==> config.mk <==
export PLATFORM = asap7
export DESIGN_NAME = plot_framebuffer_writer_flat
export DESIGN_NICKNAME = d
export VERILOG_FILES = /design/src/rtl/plot_framebuffer_writer_if.sv /design/src/rtl/plot_framebuffer_writer.sv /design/src/flat_wrapper.sv
export SDC_FILE = /design/constraint.sdc
export NUM_CORES = 1
export LEC_CHECK = 0
export ABC_AREA = 1
export BUFFER_PORTS_ARGS = -buffer_cell BUFx4_ASAP7_75t_R
export CAP_MARGIN = 0
export CORE_MARGIN = 2.5
export CORE_UTILIZATION = 60
export CORNER = BC
export DETAILED_ROUTE_END_ITERATION = 8
export GPL_TIMING_DRIVEN = 0
export HOLD_SLACK_MARGIN = 10.0
export PLACE_DENSITY = 0.86
export SLEW_MARGIN = 40
export SYNTH_ARGS = -nofsm -noshare
export SYNTH_HDL_FRONTEND = slang
export SYNTH_SLANG_ARGS = --single-unit
==> constraint.sdc <==
# times in ps, capacitances in fF
create_clock -name clock -period 440 [get_ports clock]
set_clock_uncertainty 10 [all_clocks]
set_input_delay 44 -clock clock [delete_from_list [all_inputs] [get_ports clock]]
set_output_delay 44 -clock clock [all_outputs]
set_load 2 [all_outputs]
==> src/rtl/plot_framebuffer_writer_if.sv <==
// Plot request stream and framebuffer write port shared by the plot writer and its environment.
// The slave side is the writer; the master side is whoever issues plots and owns the memory.
interface plot_framebuffer_writer_if;
    logic        plot;
    logic [8:0]  X;
    logic [7:0]  Y;
    logic [2:0]  color;
    logic        clear_req;
    logic [2:0]  clear_color;
    logic        full;
    logic        busy;
    logic        mem_we;
    logic [16:0] mem_addr;
    logic [2:0]  mem_data;
    logic        mem_ready;
    logic        clear_done;
    logic [7:0]  dropped;

    modport master (
        output plot, X, Y, color, clear_req, clear_color, mem_ready,
        input  full, busy, mem_we, mem_addr, mem_data, clear_done, dropped
    );

    modport slave (
        input  plot, X, Y, color, clear_req, clear_color, mem_ready,
        output full, busy, mem_we, mem_addr, mem_data, clear_done, dropped
    );
endinterface

==> src/rtl/plot_framebuffer_writer.sv <==
// Buffers pixel plot requests in a small FIFO and turns them into framebuffer writes,
// with an in-order clear-screen sweep that fills every word with one colour.
module plot_framebuffer_writer #(
    parameter int DEPTH    = 8,
    parameter int SCREEN_W = 320,
    parameter int SCREEN_H = 240
) (
    input logic clock,
    input logic reset,
    plot_framebuffer_writer_if.slave bus
);
    localparam int          AW         = $clog2(DEPTH);
    localparam logic [AW:0] FULL_COUNT = (AW+1)'(DEPTH);
    localparam logic [16:0] LAST_ADDR  = 17'(SCREEN_W * SCREEN_H - 1);

    typedef enum logic [1:0] {IDLE, DRAIN, CLEAR} state_t;

    state_t         state, state_next;
    logic [19:0]    fifo_mem [DEPTH];
    logic [AW-1:0]  rd_ptr, wr_ptr;
    logic [AW:0]    count, count_next;
    logic [AW:0]    drain_left, drain_left_next;
    logic [16:0]    clear_addr, clear_addr_next;
    logic [2:0]     fill_color, fill_color_next;
    logic           clear_done_q;
    logic [7:0]     dropped_q;

    logic           in_range, fifo_full, fifo_empty;
    logic           push, pop, fifo_we, last_accept;
    logic [16:0]    push_addr;

    assign in_range   = (int'(bus.X) < SCREEN_W) && (int'(bus.Y) < SCREEN_H);
    assign fifo_full  = (count == FULL_COUNT);
    assign fifo_empty = (count == '0);
    assign push       = bus.plot && in_range && !fifo_full;
    assign push_addr  = 17'(int'(bus.Y) * SCREEN_W + int'(bus.X));

    // Only entries queued before the clear request may drain ahead of the sweep.
    assign fifo_we    = (state == IDLE  && !fifo_empty) ||
                        (state == DRAIN && drain_left != '0);
    assign pop        = fifo_we && bus.mem_ready;
    assign count_next = count + (AW+1)'(push) - (AW+1)'(pop);

    always_comb begin
        state_next      = state;
        drain_left_next = drain_left;
        clear_addr_next = clear_addr;
        fill_color_next = fill_color;
        last_accept     = 1'b0;
        case (state)
            IDLE: begin
                if (bus.clear_req) begin
                    fill_color_next = bus.clear_color;
                    drain_left_next = count_next;
                    state_next      = DRAIN;
                end
            end
            DRAIN: begin
                if (drain_left == '0) begin
                    clear_addr_next = '0;
                    state_next      = CLEAR;
                end else if (pop) begin
                    drain_left_next = drain_left - 1'b1;
                end
            end
            CLEAR: begin
                if (bus.mem_ready) begin
                    if (clear_addr == LAST_ADDR) begin
                        last_accept = 1'b1;
                        state_next  = IDLE;
                    end else begin
                        clear_addr_next = clear_addr + 17'd1;
                    end
                end
            end
            default: state_next = IDLE;
        endcase
    end

    always_ff @(posedge clock) begin
        if (reset) begin
            state        <= IDLE;
            rd_ptr       <= '0;
            wr_ptr       <= '0;
            count        <= '0;
            drain_left   <= '0;
            clear_addr   <= '0;
            fill_color   <= '0;
            clear_done_q <= 1'b0;
            dropped_q    <= '0;
        end else begin
            state        <= state_next;
            drain_left   <= drain_left_next;
            clear_addr   <= clear_addr_next;
            fill_color   <= fill_color_next;
            count        <= count_next;
            clear_done_q <= last_accept;
            if (push) wr_ptr <= wr_ptr + 1'b1;
            if (pop)  rd_ptr <= rd_ptr + 1'b1;
            if (bus.plot && in_range && fifo_full && dropped_q != 8'hFF)
                dropped_q <= dropped_q + 8'd1;
        end
    end

    always_ff @(posedge clock) begin
        if (push) fifo_mem[wr_ptr] <= {push_addr, bus.color};
    end

    // Address and data read as zero whenever no write is being offered.
    assign bus.mem_we     = fifo_we || (state == CLEAR);
    assign bus.mem_addr   = (state == CLEAR) ? clear_addr :
                            (fifo_we ? fifo_mem[rd_ptr][19:3] : 17'd0);
    assign bus.mem_data   = (state == CLEAR) ? fill_color :
                            (fifo_we ? fifo_mem[rd_ptr][2:0] : 3'd0);
    assign bus.full       = fifo_full;
    assign bus.busy       = !fifo_empty || (state != IDLE);
    assign bus.clear_done = clear_done_q;
    assign bus.dropped    = dropped_q;
endmodule

==> src/flat_wrapper.sv <==
// flat-port wrapper written by rule: the top's interface ports become plain ports
module plot_framebuffer_writer_flat 
#(
    parameter int DEPTH    = 8,
    parameter int SCREEN_W = 320,
    parameter int SCREEN_H = 240
)
  (clock, reset, bus_plot, bus_X, bus_Y, bus_color, bus_clear_req, bus_clear_color, bus_mem_ready, bus_full, bus_busy, bus_mem_we, bus_mem_addr, bus_mem_data, bus_clear_done, bus_dropped);
  plot_framebuffer_writer_if bus_i ();
  input logic clock;
  input logic reset;
  input wire logic [$bits(bus_i.plot)-1:0] bus_plot;
  input wire logic [$bits(bus_i.X)-1:0] bus_X;
  input wire logic [$bits(bus_i.Y)-1:0] bus_Y;
  input wire logic [$bits(bus_i.color)-1:0] bus_color;
  input wire logic [$bits(bus_i.clear_req)-1:0] bus_clear_req;
  input wire logic [$bits(bus_i.clear_color)-1:0] bus_clear_color;
  input wire logic [$bits(bus_i.mem_ready)-1:0] bus_mem_ready;
  output wire logic [$bits(bus_i.full)-1:0] bus_full;
  output wire logic [$bits(bus_i.busy)-1:0] bus_busy;
  output wire logic [$bits(bus_i.mem_we)-1:0] bus_mem_we;
  output wire logic [$bits(bus_i.mem_addr)-1:0] bus_mem_addr;
  output wire logic [$bits(bus_i.mem_data)-1:0] bus_mem_data;
  output wire logic [$bits(bus_i.clear_done)-1:0] bus_clear_done;
  output wire logic [$bits(bus_i.dropped)-1:0] bus_dropped;
  assign bus_i.plot = bus_plot;
  assign bus_i.X = bus_X;
  assign bus_i.Y = bus_Y;
  assign bus_i.color = bus_color;
  assign bus_i.clear_req = bus_clear_req;
  assign bus_i.clear_color = bus_clear_color;
  assign bus_i.mem_ready = bus_mem_ready;
  assign bus_full = bus_i.full;
  assign bus_busy = bus_i.busy;
  assign bus_mem_we = bus_i.mem_we;
  assign bus_mem_addr = bus_i.mem_addr;
  assign bus_mem_data = bus_i.mem_data;
  assign bus_clear_done = bus_i.clear_done;
  assign bus_dropped = bus_i.dropped;
  plot_framebuffer_writer #(.DEPTH(DEPTH), .SCREEN_W(SCREEN_W), .SCREEN_H(SCREEN_H)) u_core (.clock(clock), .reset(reset), .bus(bus_i));
endmodule
==> results.txt <==
Of the total synthesized cell area, the portion taken by full adders, half adders and majority gates is 0.00885. In this run the worst hold path is classified as input port to flip-flop. The clock period minus worst slack is around 360 ps.

The aggregate routed wire length came out at 3600 um. The number of nets in the synthesized netlist is ~1200. The starting density of the core is 0.614. Clock tree synthesis found a total of roughly 210 sinks. The nature of the critical path endpoint is an output port. The maximum number of pins on one net before global-route repair is 12. DFFHQNx1_ASAP7_75t_R takes more of the synthesized area than any other cell. The die extent in y is 21.0 um. The critical path goes through INVx1 > NOR2x1 > OAI21x1 > NAND2x1 > BUFx2 > AO32x1 > BUFx4. The iteration count of the initial detailed-routing pass came out at 4. The ratio of total power to cell area is between 15000 and 20000 nW/um^2.

Dividing the detail-routed via count by the number of cells gives 7.67. The proportion of register bits with asynchronous set or reset after synthesis came out at 0. The count of buffers inserted at the top-level ports came out at 56. The total via count in the routed design is 11200. The footprint of the flip-flops and latches is 60.7 um^2. The worst setup margin is 82.0 ps. The peak per-stage delay on the critical path came out at 54 ps. The width of the chip came out at 21.0 um. The slew at the pin closest to its max-slew limit is 151 ps. The maximum clock insertion buffer count is 3. Of the cells placed in the final design, the portion with a size suffix greater than 1 is 0.245. The layout net count came out at 1362. Data on the critical path arrives at its endpoint at 304 ps.

The highest ir drop seen on vdd is 0.00855 V. The synthesized-area fraction occupied by ao, oa, aoi and oai cells came out at 0.276. The synthesis-to-layout area growth is 11.3%. The total routing usage reported by global routing came out at 0.0963. The run finished with clean final reports.

Setup violations remaining at the end of the flow were counted as 0. Each instance of the synthesized netlist takes up on average between 0.1 and 0.15 um^2. TritonCTS built the clock tree. The number of remaining DRC errors came out at 0.

The count of pins on the block boundary is 60. The count of routing violations after the opening detailed-route iteration is 245. Row generation in the floorplan step produced 58 rows. After global routing the overflow that remains totals 0. The worst setup path is launched from a flip-flop.

The number of cells produced by synthesis came out at roughly 1200. CTS placed an instance of BUFx4_ASAP7_75t_R at the clock tree root. The total CTS buffers is 24. The basic-gate share of the synthesized area counting and, or, nand and nor cells is 0.223. The pre-CTS setup slack came out at 39.1 ps. The post-detailed-route count of antenna-violating nets is 0. The area fraction of the dominant cell type after synthesis is 0.396.

The critical-path maximum fanout came out at 10. The utilization after layout came out at 0.683. Counting the fill cells in the layout gives 1284. Timing would allow up to 2.79 GHz.

The setup TNS came out at 0 ps. The max-cap violation count is 0. The number of warning messages in the yosys log came out at 1. The xor/xnor share of the synthesized area came out at 0.0231. The wire length of the first global-routing pass is 5410 um. The number of hold violations in the final report came out at 0. The number of synthesized register bits is 208. Of the synthesized area, sequential elements account for 0.396. By area the synthesized netlist is led by DFFHQNx1_ASAP7_75t_R 40%, AO21x1_ASAP7_75t_R 15%, NOR2x1_ASAP7_75t_R 10%, AOI21x1_ASAP7_75t_R 4.0%, NAND2x1_ASAP7_75t_R 3.7%. The count of cells resized by post-cts repair came out at 0. The estimated wirelength of the detail-placed design came out at 2560 um.

The largest individual stage delay along the critical path comes from the cell DFFHQNx1_ASAP7_75t_R. Setup repair after global routing left no endpoint under its margin. By count the netlist is led by 264 x AO21x1_ASAP7_75t_R, 208 x DFFHQNx1_ASAP7_75t_R, 180 x NOR2x1_ASAP7_75t_R. The dominant synthesized flop cell is DFFHQNx1_ASAP7_75t_R. The number of distinct library cells after synthesis is 40.

AO21x1_ASAP7_75t_R is the most common cell in the netlist. The area of the multi-input gates is 81.4 um^2. The average routed wire per standard cell is about 2.5 um. The clock latency on the worst-skew pair is 72 ps.

The die covers roughly 440 um^2. The count of antenna diodes in the layout came out at 0. In this run the static leakage power is 0.108 uW. The number of global-route vias before repair came to between 9000 and 10000. The max-slew violation count is 0.

The clock-pin slew of the registers on the worst-case setup and hold paths came out at 13 ps. The cell area after synthesis is 153 um^2. At the end of routability-driven placement, the weighted congestion stood at 0.592. The CTS H-tree depth is 1. Headroom to the max-slew limit came out at 0.527. The kind of cell with the highest combined delay along the critical path is buffers and inverters. The main combinational cell family by area after synthesis is compound AO/OA/AOI/OAI gates. The class of the most critical setup path is flip-flop to output port. The standard cell core area is 249 um^2. The buffer and inverter count on the worst path came out at 3. The post-route clock period utilization came out at 0.814. The data required time of the worst path came out at 386 ps.
## worst min-delay path: stages
cell and delay, ps:
BUFx2_ASAP7_75t_R 10, BUFx4_ASAP7_75t_R 18, OAI21x1_ASAP7_75t_R 9, NOR2x1_ASAP7_75t_R 13, NOR2x1_ASAP7_75t_R 10
## placed cells by master, fill, tap and decap left out, types with 22 or more instances in the layout
master / instances
BUFx4_ASAP7_75t_R: 59
BUFx8_ASAP7_75t_R: 22
INVx1_ASAP7_75t_R: 108
OAI21x1_ASAP7_75t_R: 22
NOR2x1_ASAP7_75t_R: 180
AND2x2_ASAP7_75t_R: 44
OA21x2_ASAP7_75t_R: 31
AOI21x1_ASAP7_75t_R: 52
BUFx2_ASAP7_75t_R: 95
DFFHQNx1_ASAP7_75t_R: 208
NAND2x1_ASAP7_75t_R: 64
AND3x1_ASAP7_75t_R: 34
AO21x1_ASAP7_75t_R: 264
## cell families after synthesis
family / count (synthesis)
compound gates: 426
simple gates: 364
flops: 208
buf+inv: 182
xor+xnor: 22
fa+ha+maj: 7
## routing by layer
layer / wire length [um] / share of wire / vias to the layer above / track usage
M2: 1210 / 0.34 / 5907 / 0.223
M4: 522 / 0.14 / 126 / 0.0223
M7: 0 / 0 / - / 0
M6: 6 / 0.0017 / 0 / 0
M1: - / - / 4256 / -
M5: 127 / 0.035 / 4 / 0.0225
M3: 1730 / 0.48 / 875 / 0.199
## where the power goes
group          switching [uW]  internal (uW)  total, uW  leakage (uW)
clock                     252            286        539       0.00432
sequential                113           1010       1120        0.0300
combinational             612            621       1230        0.0732
## registers in the layout, summed over array words and instances, names as in the netlist, named ones only
signal and cells:
u_core.drain_left 4, u_core.state 2, u_core.rd_ptr 3, u_core.count 4
u_core.fill_color 3, u_core.bus.clear_done 1, u_core.fifo_mem 160, u_core.clear_addr 17
u_core.wr_ptr 3, u_core.bus.dropped 8
## stage by stage
stage | total power (uW) | cell area (um^2) | std cells | hold slack, ps
floorplan | 2100 | 153 | 1209 | 27.6
detailed placement | 2360 | 162 | 1381 | 29.6
global route | 2960 | 170 | 1456 | 10.6
global placement | 2340 | 162 | 1381 | 29.7
finish | 2890 | 170 | 1456 | 11.3
CTS | 2880 | 170 | 1455 | 10.3
## final cells by class
type | count | area share
Tap cell | 116 | 0.0198
Inverter | 112 | 0.0295
Buffer | 70 | 0.0358
Sequential cell | 208 | 0.356
Timing Repair Buffer | 93 | 0.0494
Clock inverter | 1 | 0.00188
Multi-Input combinational cell | 819 | 0.477
Clock buffer | 37 | 0.0303
## worst paths after layout
path,start,endpoint,slack [ps],cells after the start
worst min-delay path,bus_mem_ready,u_core.rd_ptr[0]$_SDFFE_PP0P_,11,5
worst max-delay path,u_core.state[1]$_SDFFE_PP0P_,bus_mem_addr[10],82,7
worst min register to register,u_core.bus.dropped[3]$_SDFFE_PP0P_,u_core.bus.dropped[3]$_SDFFE_PP0P_,30,1
worst max register to register,u_core.state[1]$_SDFFE_PP0P_,u_core.drain_left[2]$_SDFFE_PP0P_,118,13
## what timing repair did
action                                 CTS  global route
endpoints found under the hold margin   87             1
setup buffers                            0             0
hold buffers                            36             1
Note: power is estimated with default switching activity, not from simulation.
